$ cat src/rtl/key_entry_pkg.sv
// key_entry_pkg: shared definitions for the keypad command-entry block.
//   - key code constants (digits are 0..9, operators 10..14, '=' is 15)
//   - one-hot ALU opcode constants driven onto ALU_OP
//   - entry state encodings, also visible on entry_st
//   - small classification / decode helpers used by key_entry_fsm
package key_entry_pkg;

  localparam logic [3:0] KEY_ADD = 4'd10;
  localparam logic [3:0] KEY_SUB = 4'd11;
  localparam logic [3:0] KEY_AND = 4'd12;
  localparam logic [3:0] KEY_OR  = 4'd13;
  localparam logic [3:0] KEY_CMP = 4'd14;
  localparam logic [3:0] KEY_EQ  = 4'd15;

  localparam logic [7:0] OP_NONE = 8'h00;
  localparam logic [7:0] OP_ADD  = 8'h01;
  localparam logic [7:0] OP_SUB  = 8'h02;
  localparam logic [7:0] OP_AND  = 8'h04;
  localparam logic [7:0] OP_OR   = 8'h08;
  localparam logic [7:0] OP_CMP  = 8'h10;

  typedef enum logic [1:0] {
    S_SRC  = 2'd0,
    S_DST  = 2'd1,
    S_DONE = 2'd2
  } entry_state_e;

  function automatic logic is_digit(input logic [3:0] code);
    return (code <= 4'd9);
  endfunction

  function automatic logic is_operator(input logic [3:0] code);
    return (code >= KEY_ADD) && (code <= KEY_CMP);
  endfunction

  function automatic logic [7:0] op_onehot(input logic [3:0] code);
    logic [7:0] op;
    case (code)
      KEY_ADD: op = OP_ADD;
      KEY_SUB: op = OP_SUB;
      KEY_AND: op = OP_AND;
      KEY_OR:  op = OP_OR;
      KEY_CMP: op = OP_CMP;
      default: op = OP_NONE;
    endcase
    return op;
  endfunction

endpackage

$ cat src/rtl/key_holdoff_filter.sv
// key_holdoff_filter: suppresses auto-repeat of a held key.
//   After a key is accepted, further strobes with the same code are dropped
//   until HOLDOFF_CYCLES clocks have elapsed; a different code is accepted
//   immediately and restarts the window. Only used when KEY_HOLDOFF_EN is defined.
// Ports:
//   clk        in  system clock
//   reset      in  synchronous active-high reset (clears counter and last code)
//   key_valid  in  raw key strobe from the scanner
//   key_code   in  4-bit key code
//   acc_valid  out key strobe that survived the filter (same cycle as key_valid)
module key_holdoff_filter #(
  parameter int HOLDOFF_CYCLES = 1000
) (
  input  logic       clk,
  input  logic       reset,
  input  logic       key_valid,
  input  logic [3:0] key_code,
  output logic       acc_valid
);

  localparam int             CW      = $clog2(HOLDOFF_CYCLES + 1);
  localparam logic [CW-1:0]  CNT_MAX = CW'(HOLDOFF_CYCLES);

  logic [CW-1:0] cnt_q;
  logic [3:0]    last_q;
  logic          have_q;   // no key accepted since reset: nothing to compare against

  assign acc_valid = key_valid & (~have_q | (key_code != last_q) | (cnt_q == CNT_MAX));

  // Track the last accepted code and the clocks elapsed since it was accepted.
  always_ff @(posedge clk) begin
    if (reset) begin
      cnt_q  <= '0;
      last_q <= 4'd0;
      have_q <= 1'b0;
    end else if (acc_valid) begin
      cnt_q  <= '0;
      last_q <= key_code;
      have_q <= 1'b1;
    end else if (cnt_q != CNT_MAX) begin
      cnt_q  <= cnt_q + CW'(1);
    end else begin
      cnt_q  <= cnt_q;
    end
  end

endmodule

$ cat src/rtl/key_entry_fsm.sv
// key_entry_fsm: assembles an ALU command from keypad key codes.
//   Builds two BCD operands (SRC, DST, up to MAX_DIGITS digits each) and a
//   one-hot opcode, then raises finish on '='. All outputs are registered.
// Optional feature: define KEY_HOLDOFF_EN to enable same-key repeat
//   suppression (key_holdoff_filter, window HOLDOFF_CYCLES clocks).
// Ports:
//   clk        in   system clock
//   reset      in   synchronous active-high reset (wins over key_valid)
//   key_valid  in   one-cycle strobe, key_code holds a new key
//   key_code   in   0-9 digit, 10 '+', 11 '-', 12 AND, 13 OR, 14 CMP, 15 '='
//   SRCH/SRCL  out  SRC BCD digits [15:8] / [7:0]
//   DSTH/DSTL  out  DST BCD digits [15:8] / [7:0]
//   ALU_OP     out  one-hot opcode
//   finish     out  high while a complete command is presented
//   entry_st   out  current state (S_SRC 0, S_DST 1, S_DONE 2)
module key_entry_fsm
  import key_entry_pkg::*;
#(
  parameter int MAX_DIGITS     = 4,
  parameter int HOLDOFF_CYCLES = 1000
) (
  input  logic       clk,
  input  logic       reset,
  input  logic       key_valid,
  input  logic [3:0] key_code,
  output logic [7:0] SRCH,
  output logic [7:0] SRCL,
  output logic [7:0] DSTH,
  output logic [7:0] DSTL,
  output logic [7:0] ALU_OP,
  output logic       finish,
  output logic [1:0] entry_st
);

  localparam logic [2:0] MAX_D = 3'(MAX_DIGITS);

  logic         acc_valid;
  entry_state_e state_q;
  logic [15:0]  src_q;
  logic [15:0]  dst_q;
  logic [2:0]   src_cnt_q;
  logic [2:0]   dst_cnt_q;
  logic [7:0]   op_q;
  logic         finish_q;

`ifdef KEY_HOLDOFF_EN
  key_holdoff_filter #(
    .HOLDOFF_CYCLES(HOLDOFF_CYCLES)
  ) u_holdoff (
    .clk       (clk),
    .reset     (reset),
    .key_valid (key_valid),
    .key_code  (key_code),
    .acc_valid (acc_valid)
  );
`else
  localparam int unused_holdoff_cycles = HOLDOFF_CYCLES;
  assign acc_valid = key_valid;
`endif

  // Entry FSM: operand shifting, opcode latching and finish handshake.
  always_ff @(posedge clk) begin
    if (reset) begin
      state_q   <= S_SRC;
      src_q     <= 16'h0000;
      dst_q     <= 16'h0000;
      src_cnt_q <= 3'd0;
      dst_cnt_q <= 3'd0;
      op_q      <= OP_NONE;
      finish_q  <= 1'b0;
    end else begin
      case (state_q)
        S_SRC: begin
          if (acc_valid && is_digit(key_code)) begin
            if (src_cnt_q < MAX_D) begin
              src_q     <= {src_q[11:0], key_code};
              src_cnt_q <= src_cnt_q + 3'd1;
            end
          end else if (acc_valid && is_operator(key_code)) begin
            op_q    <= op_onehot(key_code);
            state_q <= S_DST;
          end
        end
        S_DST: begin
          if (acc_valid && is_digit(key_code)) begin
            if (dst_cnt_q < MAX_D) begin
              dst_q     <= {dst_q[11:0], key_code};
              dst_cnt_q <= dst_cnt_q + 3'd1;
            end
          end else if (acc_valid && is_operator(key_code)) begin
            // Operator chains before any DST digit: the last one wins.
            if (dst_cnt_q == 3'd0) begin
              op_q <= op_onehot(key_code);
            end
          end else if (acc_valid && (key_code == KEY_EQ)) begin
            finish_q <= 1'b1;
            state_q  <= S_DONE;
          end
        end
        S_DONE: begin
          // A digit starts the next command with that digit already in SRC.
          if (acc_valid && is_digit(key_code)) begin
            src_q     <= {12'h000, key_code};
            src_cnt_q <= 3'd1;
            dst_q     <= 16'h0000;
            dst_cnt_q <= 3'd0;
            op_q      <= OP_NONE;
            finish_q  <= 1'b0;
            state_q   <= S_SRC;
          end
        end
        default: begin
          state_q   <= S_SRC;
          src_q     <= 16'h0000;
          dst_q     <= 16'h0000;
          src_cnt_q <= 3'd0;
          dst_cnt_q <= 3'd0;
          op_q      <= OP_NONE;
          finish_q  <= 1'b0;
        end
      endcase
    end
  end

  assign SRCH     = src_q[15:8];
  assign SRCL     = src_q[7:0];
  assign DSTH     = dst_q[15:8];
  assign DSTL     = dst_q[7:0];
  assign ALU_OP   = op_q;
  assign finish   = finish_q;
  assign entry_st = state_q;

endmodule

$ cat config.mk
export PLATFORM = ihp-sg13g2
export DESIGN_NAME = key_entry_fsm
export DESIGN_NICKNAME = d
export VERILOG_FILES = /design/src/rtl/key_entry_pkg.sv /design/src/rtl/key_holdoff_filter.sv /design/src/rtl/key_entry_fsm.sv
export SDC_FILE = /design/constraint.sdc
export NUM_CORES = 1
export LEC_CHECK = 0
export BUFFER_PORTS_ARGS = -buffer_cell sg13g2_buf_2
export CAP_MARGIN = 10
export CORE_UTILIZATION = 49
export CTS_CLUSTER_SIZE = 7
export DETAILED_ROUTE_END_ITERATION = 7
export PLACE_DENSITY = 0.74
export REMOVE_ABC_BUFFERS = 1
export SYNTH_ARGS = -nofsm -noshare
export SYNTH_HDL_FRONTEND = slang
export SYNTH_SLANG_ARGS = --single-unit
export TNS_END_PERCENT = 20
$ cat constraint.sdc
create_clock -name clk -period 1.56 [get_ports clk]
set_clock_uncertainty 0.15 [all_clocks]
set_input_delay 0.468 -clock clk [delete_from_list [all_inputs] [get_ports clk]]
set_output_delay 0.468 -clock clk [all_outputs]
set_load 0.02 [all_outputs]
==> summary by stage, run 1 <==
Global route
The via count of the first global-routing pass is approximately 2200. The remaining global-route overflow is 0. Global routing used 7.321% of the available tracks across all layers.

The first global-routing pass estimated about 13000 µm of wire. The initial antenna violation count is 0. The largest net degree at the start of global routing is 9.

Detailed routing
The first-iteration detailed-routing DRC count is 153. After detailed routing, the average wire length per cell comes to between 20 and 25 µm. After detailed routing, the number of remaining DRC violations is 0. The first detailed-routing pass ran for 6 iterations.

The number of vias per cell is approximately 5.5. The routed design has around 8300 µm of wire. Once detail routing completed, the nets flagged for antenna violations numbered 0. For this block, the via count after detailed routing is roughly 2100.

CTS
The post-CTS setup buffer count is 0. The number of gates resized after CTS was 0. Counting along the longest clock path gives a buffer depth of 2. The number of buffers inserted for hold repair after clock tree synthesis is 0. The number of H-tree branching levels is 3. The clock net in this run drives a total of 46 sinks.

The clock tree from TritonCTS is done. The post-CTS clock slew at the launch and capture registers of the worst setup and hold paths is around 0.050 ns. The tree is rooted in a buf_4. The insertion delay to the later sink of the worst-skew pair is 0.23 ns.

Clock tree synthesis inserted a total of 9 buffers.

Placement
The number of input and output port buffers inserted is between 40 and 50. Timing analysis after detailed placement gives a worst setup slack of -0.08735 ns. After legalization and detailed placement, the total HPWL measured roughly 6500 µm.

The cell count after placement is around 370. The final weighted congestion in routability-driven placement is 0.4694.

Floorplanning
From left edge to right edge, the die measures 127.5 µm. Once the floorplan was initialized, standard cells occupied between 50% and 60% of the core. Row generation in the floorplan step produced 24 rows. The number of top-level pins is 50. In this run the standard cell core region covers between 8000 and 9000 µm². Across the placement rows, the number of tap cells is 0.

The total die area is about 16000 µm². The die extent in y is roughly 130 µm.

Min path
The tightest min-delay check is of the reg2reg type.

Worst setup path
STA classifies the critical path startpoint as a register. At the worst endpoint, the required time is 0.94 ns. The kind of cell with the highest combined delay along the critical path is buffers and inverters. The worst setup path category is reg2out. The endpoint kind of the worst setup timing path is an output pin.

The largest fanout on the critical path is 8. Traced cell by cell, the critical path runs through buf_1 > buf_2. The number of buffers and inverters on the critical path is 2. Data arrives at the worst endpoint at between 0.8 and 0.9 ns.

For this run, the slowest stage of the critical path takes between 0.2 and 0.3 ns. The cell with the biggest individual delay on the critical path is dfrbpq_1.

Synthesis
Among all flip-flop cells after synthesis, the most frequent one is dfrbpq_1. The synthesized design contains 46 register bits. The share of the Yosys chip area taken by registers is about 54%. By area the synthesized netlist is led by dfrbpq_1, a21oi_1, o21ai_1. dfrbpq_1 takes more of the synthesized area than any other cell. After synthesis the cells add up to 4189 µm². The number of different library cells used by synthesis comes to 28. The per-instance average area after synthesis is 16.43 µm². For this run, the number of Yosys warnings is 1. Sorting the synthesized cells by how often they occur yields dfrbpq_1, a21oi_1, o21ai_1, nand2_1.

The cell count after synthesis came out at 255. Of the post-synthesis cell area, the dominant cell type holds a little over half. The leading cell type by number of instances after synthesis is dfrbpq_1.

STA
The final worst slack is roughly 0.11 ns. For this run, the top clock speed supported by timing is between 0.6 and 0.7 GHz. The max-fanout violation count is 0.

The final critical-path share of the clock period is 93.10%. The number of pins with negative max-slew slack in the final report is 0. Across all hold checks on the routed design, the worst slack comes to between 0.15 and 0.2 ns. The worst relative slew slack is 91.23%. The number of endpoints with negative hold slack in the final report was 0.

The post-layout minimum cycle time is approximately 1.5 ns. Setup repair after global routing left no endpoint under its margin. The actual slew at the worst max-slew pin is around 0.22 ns. Setup violations remaining at the end of the flow were counted as 0.

Finish
Of the cells placed in the final design, the portion with a size suffix greater than 1 is 19.01%. In the final design database the tool counted slightly below 400 nets. After the flow finishes, the layout carries non-filler instances totaling roughly 380. The count of fill cells added during filler insertion is around 460. The fraction of the core area covered by cells at the end of the flow is between 60% and 70%. The synthesis-to-finish area growth is 26.16%. The number of antenna diodes in the final layout is 0.

Run
The number of max-capacitance violations reported is 0.

Power and ir drop
The leakage power figure is approximately 0.21 µW. The worst-case IR drop observed on VDD is between 4 and 5 mV. In this run the power density over the cells is between 400 and 500 nW/µm². The design draws approximately 2300 µW.

Outcome
The run finished with clean final reports.
state kept, by name, summed over array words and instances, names as in the netlist:
name,flops
dst_q,16
src_cnt_q,3
dst_cnt_q,3
src_q,16
finish,1
ALU_OP,5
entry_st,2
cells by family after synthesis:
group	share of synthesized area [%]
DFF	53.79
buffers and inverters	5.587
AOI/OAI and AO/OA	19.79
other	0.3465
muxes	2.165
and+or+nand+nor	18.32
metrics by stage:
stage / TNS, ns / cell area (µm²)
after floorplan: -11.13 / 4340
after global placement: -0.9964 / 5144
after detailed placement: -2.368 / 5144
after CTS: 0 / 5285
after global routing: 0 / 5285
final: 0 / 5285
routing by layer:
layer,GRT usage [%],part of all wire (%),wire length (µm)
Metal3,11.24,43,3553
Metal2,18.96,55,4586
Metal4,0,1.9,154
Metal5,0,0,0
cell type report:
| cell class | count | area (µm²) | area share [%] |
|---|---|---|---|
| inverters | 8 | 43.55 | 0.8239 |
| multi-input cells | 175 | 1687 | 31.93 |
| repair buffers | 95 | 803.8 | 15.21 |
| clock buffers | 9 | 130.6 | 2.472 |
| clock inverters | 2 | 10.89 | 0.2060 |
| tie cells | 49 | 355.6 | 6.728 |
| flip-flops and latches | 46 | 2253 | 42.64 |
worst paths after layout:
| kind | depth (start not counted) | to | slack, ns | start |
|---|---|---|---|---|
| max | 2 | entry_st[1] | 0.11 | entry_st[1] |
| min | 2 | src_cnt_q[0] | 0.16 | src_cnt_q[0] |
| max reg2reg | 5 | dst_q[8] | 0.22 | entry_st[0] |
| min reg2reg | 2 | src_cnt_q[0] | 0.16 | src_cnt_q[0] |
where the power goes:
part	switching, µW	total, µW	internal, µW
Combinational	140	217	77.1
Clock	255	471	216
Sequential	14.4	1640	1630
Total	410	2330	1920
tightest hold or removal path: cells and delay by family, from the launching register on:
family	cells	cell delay, ns
compound gates	1	0.05
flops	1	0.19
simple gates	1	0.03
cells in the final DEF, fill, tap and decap left out, drive strengths merged:
cell,synthesis,layout
nor3,6,6
buf,24,104
or4,1,1
nor4,1,1
nand2,22,22
a21o,2,2
nor2b,11,11
nand4,15,15
or2,1,1
and3,2,2
nand3,7,7
tielo,1,3
nand3b,1,1
inv,8,10
and4,4,4
nor2,6,6
dfrbpq,46,46
a21oi,43,43
nand2b,1,1
and2,4,4
o21ai,40,40
mux2,5,5
tiehi,1,46
a22oi,1,1
a221oi,2,2
Note: power is estimated with default switching activity, not from simulation.
==> run 2: changes to the inputs <==
- ABC_AREA: unset -> 1
==> run 2 against run 1 <==
Die area is 1.8% lower; global-route usage is 0.70 points lower; utilization is 0.76 points higher; area after synthesis is 2.5% lower; register-to-register slack better by 0.10 ns; fmax is 7.6% higher; sequential cell count stayed put.
==> summary by stage, run 2 <==
Synthesis
The commonest cells after synthesis are dfrbpq_1, nand2_1, a21oi_1, nor2_1. In the synthesized netlist the dominant register cell turns out to be dfrbpq_1. The count of warnings emitted by yosys is 1. Yosys instantiated no cell more often than dfrbpq_1. The mapped netlist covers approximately 4100 µm².

In the synthesized netlist, the number of instances is 246. The most area-hungry cell type in the Yosys netlist is dfrbpq_1. The synthesized design devotes to its leading area cell type 55.15% of total area. The proportion of synthesized chip area in sequential cells is approximately 55%. The flip-flop and latch count after synthesis is 46. The number of unique standard cell types used by synthesis is 27. Yosys attributes the largest share of cell area to dfrbpq_1, nand2_1, a21oi_1. A synthesized cell averages ~17 µm².

Power and ir drop
The total power consumption of the routed design is 2656 µW. The leakage power figure is approximately 0.20 µW. The worst ir drop on vdd is ~5.6 mV.

In this run the power density over the cells is around 530 nW/µm².

Finish
The synthesis-to-finish area growth is 23.49%. The ratio of cells with drive above 1 in the final layout is between 20% and 30%. In the layout the commonest cells are buf_2, dfrbpq_1, tiehi, nand2_1, a21oi_1.

The total number of nets in the final design is 371. Leaving out fill and tap cells, the most frequent cell in the layout is buf_2. The finished layout holds between 300 and 400 standard cells, fillers aside. The count of fill cells added during filler insertion is 419. The antenna cell count is 0.

Placement
Once detailed placement completed, the half-perimeter wirelength came to about 5700 µm. The cell count after placement is roughly 350. Routability-driven placement finished with a final weighted congestion of 0.4722. Buffers placed on the I/O ports in this run total 46.

STA
The actual slew at the worst max-slew pin is 0.3208 ns. Setup repair after global routing left no endpoint under its margin. The maximum operating frequency is approximately 0.74 GHz. In the finished design, the share of the clock period the worst path needs comes to between 80% and 90%. The number of pins with negative max-slew slack in the final report came to 0. The worst relative slew slack is just under 90%. The number of failing setup endpoints in the final timing report is 0. After layout, the minimum clock period comes to ~1.3 ns. The number of endpoints with negative hold slack in the final report is 0. The max-fanout violation count is 0.

CTS
The H-tree was split into 3 levels. The CTS sink count is between 40 and 50. The insertion delay to the later sink of the worst-skew pair is between 0.2 and 0.25 ns. The maximum clock path buffer count is 2. The number of buffers inserted for hold repair after clock tree synthesis is 0. The post-CTS setup buffer count is 0.

The post-CTS clock slew at the launch and capture registers of the worst setup and hold paths is 0.05 ns. The cell chosen for the clock root is buf_4. In this run, post-CTS repair resized a total of 0 instances.

TritonCTS built the clock tree. In this run, CTS created clock tree buffers numbering 9.

Floorplanning
For this floorplan the total number of well-tap instances is 0. The area of the core is around 7900 µm². The die is between 100 and 150 µm tall. Once the floorplan was initialized, standard cells occupied approximately 52% of the core.

The number of core rows is 23. The floorplan step defined a die boundary enclosing about 16000 µm². The horizontal die dimension is approximately 130 µm. In this run the count of I/O pins placed on the die edge is 50.

Detailed routing
The count of antenna-violating nets left after detailed routing is 0. The post-route DRC violation count is 0. Across all layers, the routed design uses about 1900 vias. For this run, the detailed router's first-pass iteration total came to 4. The first-iteration detailed-routing DRC count is a little under 90. The number of vias per cell is 5.126.

Dividing the detail-routed wire length by the instance count gives approximately 20 µm. After detailed routing, the total wire length is 7155 µm.

Worst setup path
The worst setup path category is in2reg. In this run the register-to-register setup slack is between 0.3 and 0.4 ns. The signal on the critical path passes through buf_2 > nand2_2 > nand3_1 > nor3_2 > buf_2 > nand2_1 > a21oi_1. Data on the critical path is required at its endpoint by about 1.5 ns. The worst endpoint data arrival time is 1.30 ns.

In this design, the largest share of critical-path delay is due to simple AND/OR/NAND/NOR gates. The buffering stage count on the worst path with inverters included is 2. The longest individual stage delay on the worst path is 0.19 ns.

The type of origin of the critical path is an input port. The endpoint kind of the worst setup timing path is a register. For this design, the slowest cell found on the critical path is nand3_1. In this run the worst path has a maximum fanout of 8.

The most numerous cell type found on the critical path is buf_2.

Global route
The via count of the first global-routing pass is 2037. The first global-routing pass estimated about 12000 µm of wire. The aggregate global-route resource usage is ~6.6%. The remaining global-route overflow is 0. The initial antenna violation count is 0.

The largest net degree at the start of global routing is 9.

Min path
The path class of the tightest hold or removal check is reg2reg.

Outcome
The run finished with clean final reports.

Run
Across the run, the number of max-cap violations was 0.
[run 2: cell count changes after synthesis, moves of 5 or more]
| cell | before | now |
|---|---|---|
| buf_2 | 9 | 1 |
| mux2_1 | 5 | 0 |
| a22oi_1 | 1 | 7 |
| inv_1 | 8 | 15 |
| a21oi_1 | 41 | 30 |
| nand4_1 | 15 | 3 |
| a21oi_2 | 2 | 10 |
| nor2_1 | 4 | 24 |
| nor2b_1 | 11 | 1 |
| nand2_2 | 0 | 15 |
| nand2_1 | 22 | 39 |
| buf_1 | 15 | 5 |
| o21ai_1 | 40 | 10 |
| nand3_1 | 7 | 14 |
[run 2: worst paths after layout]
kind,startpoint,end,cells after the start
setup / recovery,key_code[2],dst_q[12],7
hold / removal,ALU_OP[3],ALU_OP[3],2
setup reg to reg,entry_st[1],dst_q[12],7
hold reg to reg,ALU_OP[3],ALU_OP[3],2
[run 2: where the power goes]
group / total (µW) / internal, µW / switching, µW
combinational: 424 / 154 / 270
clock: 472 / 216 / 256
sequential: 1760 / 1720 / 40.3
total: 2660 / 2090 / 566
[run 2: kinds of logic (layout without fill, tap and decap cells)]
logic type	Yosys count	in the layout	synth area share (%)
flip-flops	46	46	55.15
AO/OA/AOI/OAI	57	57	14.29
buffers and inverters	31	102	7.372
other	2	49	0.3553
AND/OR/NAND/NOR	110	110	22.83
[run 2: layer usage]
metal,global-route usage (%),up-vias,routed length (µm)
Metal5,0,-,1
Metal2,17.15,807,3975
Metal1,-,1037,-
Metal4,0,2,78
Metal3,10.20,20,3099
[run 2: cell type report]
cell class                 instances  area (µm²)  area share (%)
clock inverter                     2       10.89          0.2157
multi-input combinational        167        1517           30.06
sequential                        46        2253           44.66
tie                               49       355.6           7.048
inverter                          17       99.79           1.978
timing repair buffer              74       678.6           13.45
clock buffer                       9       130.6           2.589
[run 2: worst register-to-register path, stage delays in order, from the launching register on]
cell and delay (ns):
dfrbpq_1 0.20, buf_1 0.13, nor2_2 0.08, inv_1 0.06, nor3_2 0.15, buf_2 0.19
nand2_1 0.07, a21oi_1 0.08
[run 2: per-stage QoR]
step	worst slack, ns	hold WS [ns]	TNS (ns)	utilization (%)	area [µm²]
after global routing	0.1332	0.1634	0	63.98	5046
after CTS	0.2139	0.1441	0	63.98	5046
after detailed placement	-0.01798	0.1310	-0.06054	62.18	4904
after floorplan	-0.006627	0.1142	-0.03976	-	4226
final	0.2102	0.1398	0	63.98	5046
after global placement	0.02628	0.1273	0	62.18	4904
==> run 3: changes to the inputs <==
- CORE_MARGIN: unset -> 20
==> run 3 against run 2 <==
Fmax decreased by 0.53%; sequential share of layout area about the same; combinational power increased by 1%; worst hold slack got worse by 0.00067 ns; global-route usage decreased by 0.61 points; critical path type unchanged.
==> summary by stage, run 3 (same netlist as run 2, synthesis figures left out) <==
Outcome
The flow ran to the end, and the final reports show no timing, DRC or antenna violations.

STA
The number of failing setup endpoints in the final timing report is 0. The accumulated negative setup slack is 0 ns. The final critical-path share of the clock period is between 80% and 90%. The worst pin sits at a relative slew slack of a little under 90%.

The number of pins with negative max-slew slack in the final report was 0. The actual slew at the worst max-slew pin is about 0.31 ns. The max-fanout violation count is 0. The routed design could run at a clock period as short as between 1 and 1.5 ns. Timing would allow up to approximately 0.74 GHz. Setup repair after global routing left no endpoint under its margin. The worst path meets setup with between 0.2 and 0.25 ns of slack. The number of endpoints with negative hold slack in the final report is 0.

Floorplanning
The area of the core is around 8000 µm². The total die area is ~17000 µm². The number of core rows is 23. From left edge to right edge, the die measures about 130 µm. The initial standard-cell utilization of the core is approximately half. The die extent in y is about 130 µm. Across the placement rows, the number of tap cells is 0. For this design the top-level I/O count stands at 50.

Placement
The number of input and output port buffers inserted is 46. Detailed placement ended at an HPWL of between 5000 and 6000 µm. At the end of routability-driven placement, the weighted congestion stood at 0.5028. The cell count after placement is 351. The pre-CTS setup slack is -0.01670 ns.

Detailed routing
The routed length on Metal3 is around 3200 µm. In the routed design, unresolved DRC markers number 0. The length of the first detailed-routing pass in iterations is 4.

In the routed layout, each cell is associated on average with a via count of between 5 and 6. The Metal4 routed wirelength is approximately 170 µm. The routed wirelength normalized by instance count is about 21 µm. The first-iteration detailed-routing DRC count is roughly 110. Once detail routing completed, the nets flagged for antenna violations numbered 0. After detailed routing, the wire length on Metal2 is 4062 µm.

The total via count after detailed routing is ~1800. The final wirelength is 7465 µm.

Worst setup path
STA puts the critical path data arrival time at between 1 and 1.5 ns. The type of origin of the critical path is an input port. The largest fanout on the critical path is 6. The worst setup path is of the in2reg kind. At the worst endpoint, the required time is 1.52 ns. The endpoint kind of the worst setup timing path is a register.

Power and ir drop
In this run the power spent charging and discharging nets is 571.2 µW. Summed over all cells, the static leakage comes to a little under 0.2 µW. Per report_power, the sequential group accounts for 66.0% of the total. Of the total power, the clock network draws 17.8%. The cell internal power dissipation is between 2000 and 2500 µW. In this run, the combinational gates consume between 10% and 20% of the power.

The total power consumption of the routed design is 2663 µW. The power density relative to cell area is around 530 nW/µm². The worst-case IR drop observed on VDD is between 3 and 4 mV. Of the total power, the share spent switching nets is between 20% and 30%.

CTS
The CTS sink count is 46. The number of buffers inserted for hold repair after clock tree synthesis is 0. Once the clock tree was built, the resizer swapped 0 gates to a different size.

Clock-pin slew was measured on the worst setup and hold paths at 0.04 ns. TritonCTS built the clock tree. The post-CTS setup buffer count is 0. The number of H-tree branching levels is 3. The maximum clock path buffer count is 2. The insertion delay to the later sink of the worst-skew pair is 0.23 ns. The root buffer cell chosen for the clock tree is buf_4. The total CTS buffers is 9.

Finish
The fraction of the core area covered by cells at the end of the flow is between 60% and 70%. In the layout the commonest cells are buf_2, dfrbpq_1, tiehi, nand2_1, a21oi_1. After the flow finishes, the layout carries non-filler instances totaling 362. The antenna cell count is 0. Relative to the synthesized area, the layout overhead comes to 23.40%.

The ratio of cells with drive above 1 in the final layout is about a quarter. The final layout contains between 300 and 400 nets. Leaving out fill and tap cells, the most frequent cell in the layout is buf_2. The count of fill cells added during filler insertion is approximately 430.

Run
The number of max-capacitance violations reported is 0.

Global route
The remaining global-route overflow is 0. The initial antenna violation count is 0. The via count of the first global-routing pass is ~1900. The first-pass GRT wire length is between 10000 and 15000 µm. The aggregate global-route resource usage is roughly 6.0%. The largest net degree at the start of global routing is 9.

Min path
The worst hold path belongs to the class reg2reg.
==> run 3: stage by stage <==
stage,hold WS (ns),instance area [µm²]
CTS,0.1440,5042
global route,0.1511,5042
finish,0.1391,5042
floorplan,0.1142,4226
global placement,0.1264,4901
detailed placement,0.1310,4901
==> run 3: final timing paths <==
check | startpoint | to | slack, ns | depth (start not counted)
max | key_code[3] | dst_q[14] | 0.20 | 10
min | ALU_OP[1] | ALU_OP[1] | 0.14 | 2
max reg2reg | entry_st[1] | ALU_OP[2] | 0.30 | 8
min reg2reg | ALU_OP[1] | ALU_OP[1] | 0.14 | 2
==> run 3: power by group through the flow <==
stage | clock network [µW] | logic [µW] | registers, µW
after detailed placement | 0 | 433 | 1780
final | 474 | 430 | 1760
after floorplan | 0 | 189 | 1820
after CTS | 491 | 436 | 1760
after global placement | 0 | 428 | 1780
after global routing | 527 | 476 | 1760
==> run 3: area by class of cell <==
type	instances	area (µm²)	area share, %
repair buffers	72	675.0	13.39
multi-input cells	167	1517	30.08
tie cells	49	355.6	7.053
inverters	17	99.79	1.979
flip-flops and latches	46	2253	44.69
clock inverters	2	10.89	0.2159
clock buffers	9	130.6	2.591
==> run 3: per-layer routing <==
| layer | vias up | global-route usage [%] | part of all wire, % |
|---|---|---|---|
| Metal5 | - | 0 | 0 |
| Metal4 | 0 | 0 | 2.2 |
| Metal3 | 26 | 9.309 | 43 |
| Metal2 | 768 | 15.51 | 54 |
| Metal1 | 1040 | - | - |
==> run 3: critical path, stage by stage <==
cell     delay [ns]
buf_2          0.08
nand2_2        0.07
nand3_1        0.11
nand2_2        0.09
nand2_1        0.07
nand2_2        0.12
inv_4          0.07
buf_4          0.11
nand2_1        0.06
a21oi_1        0.07
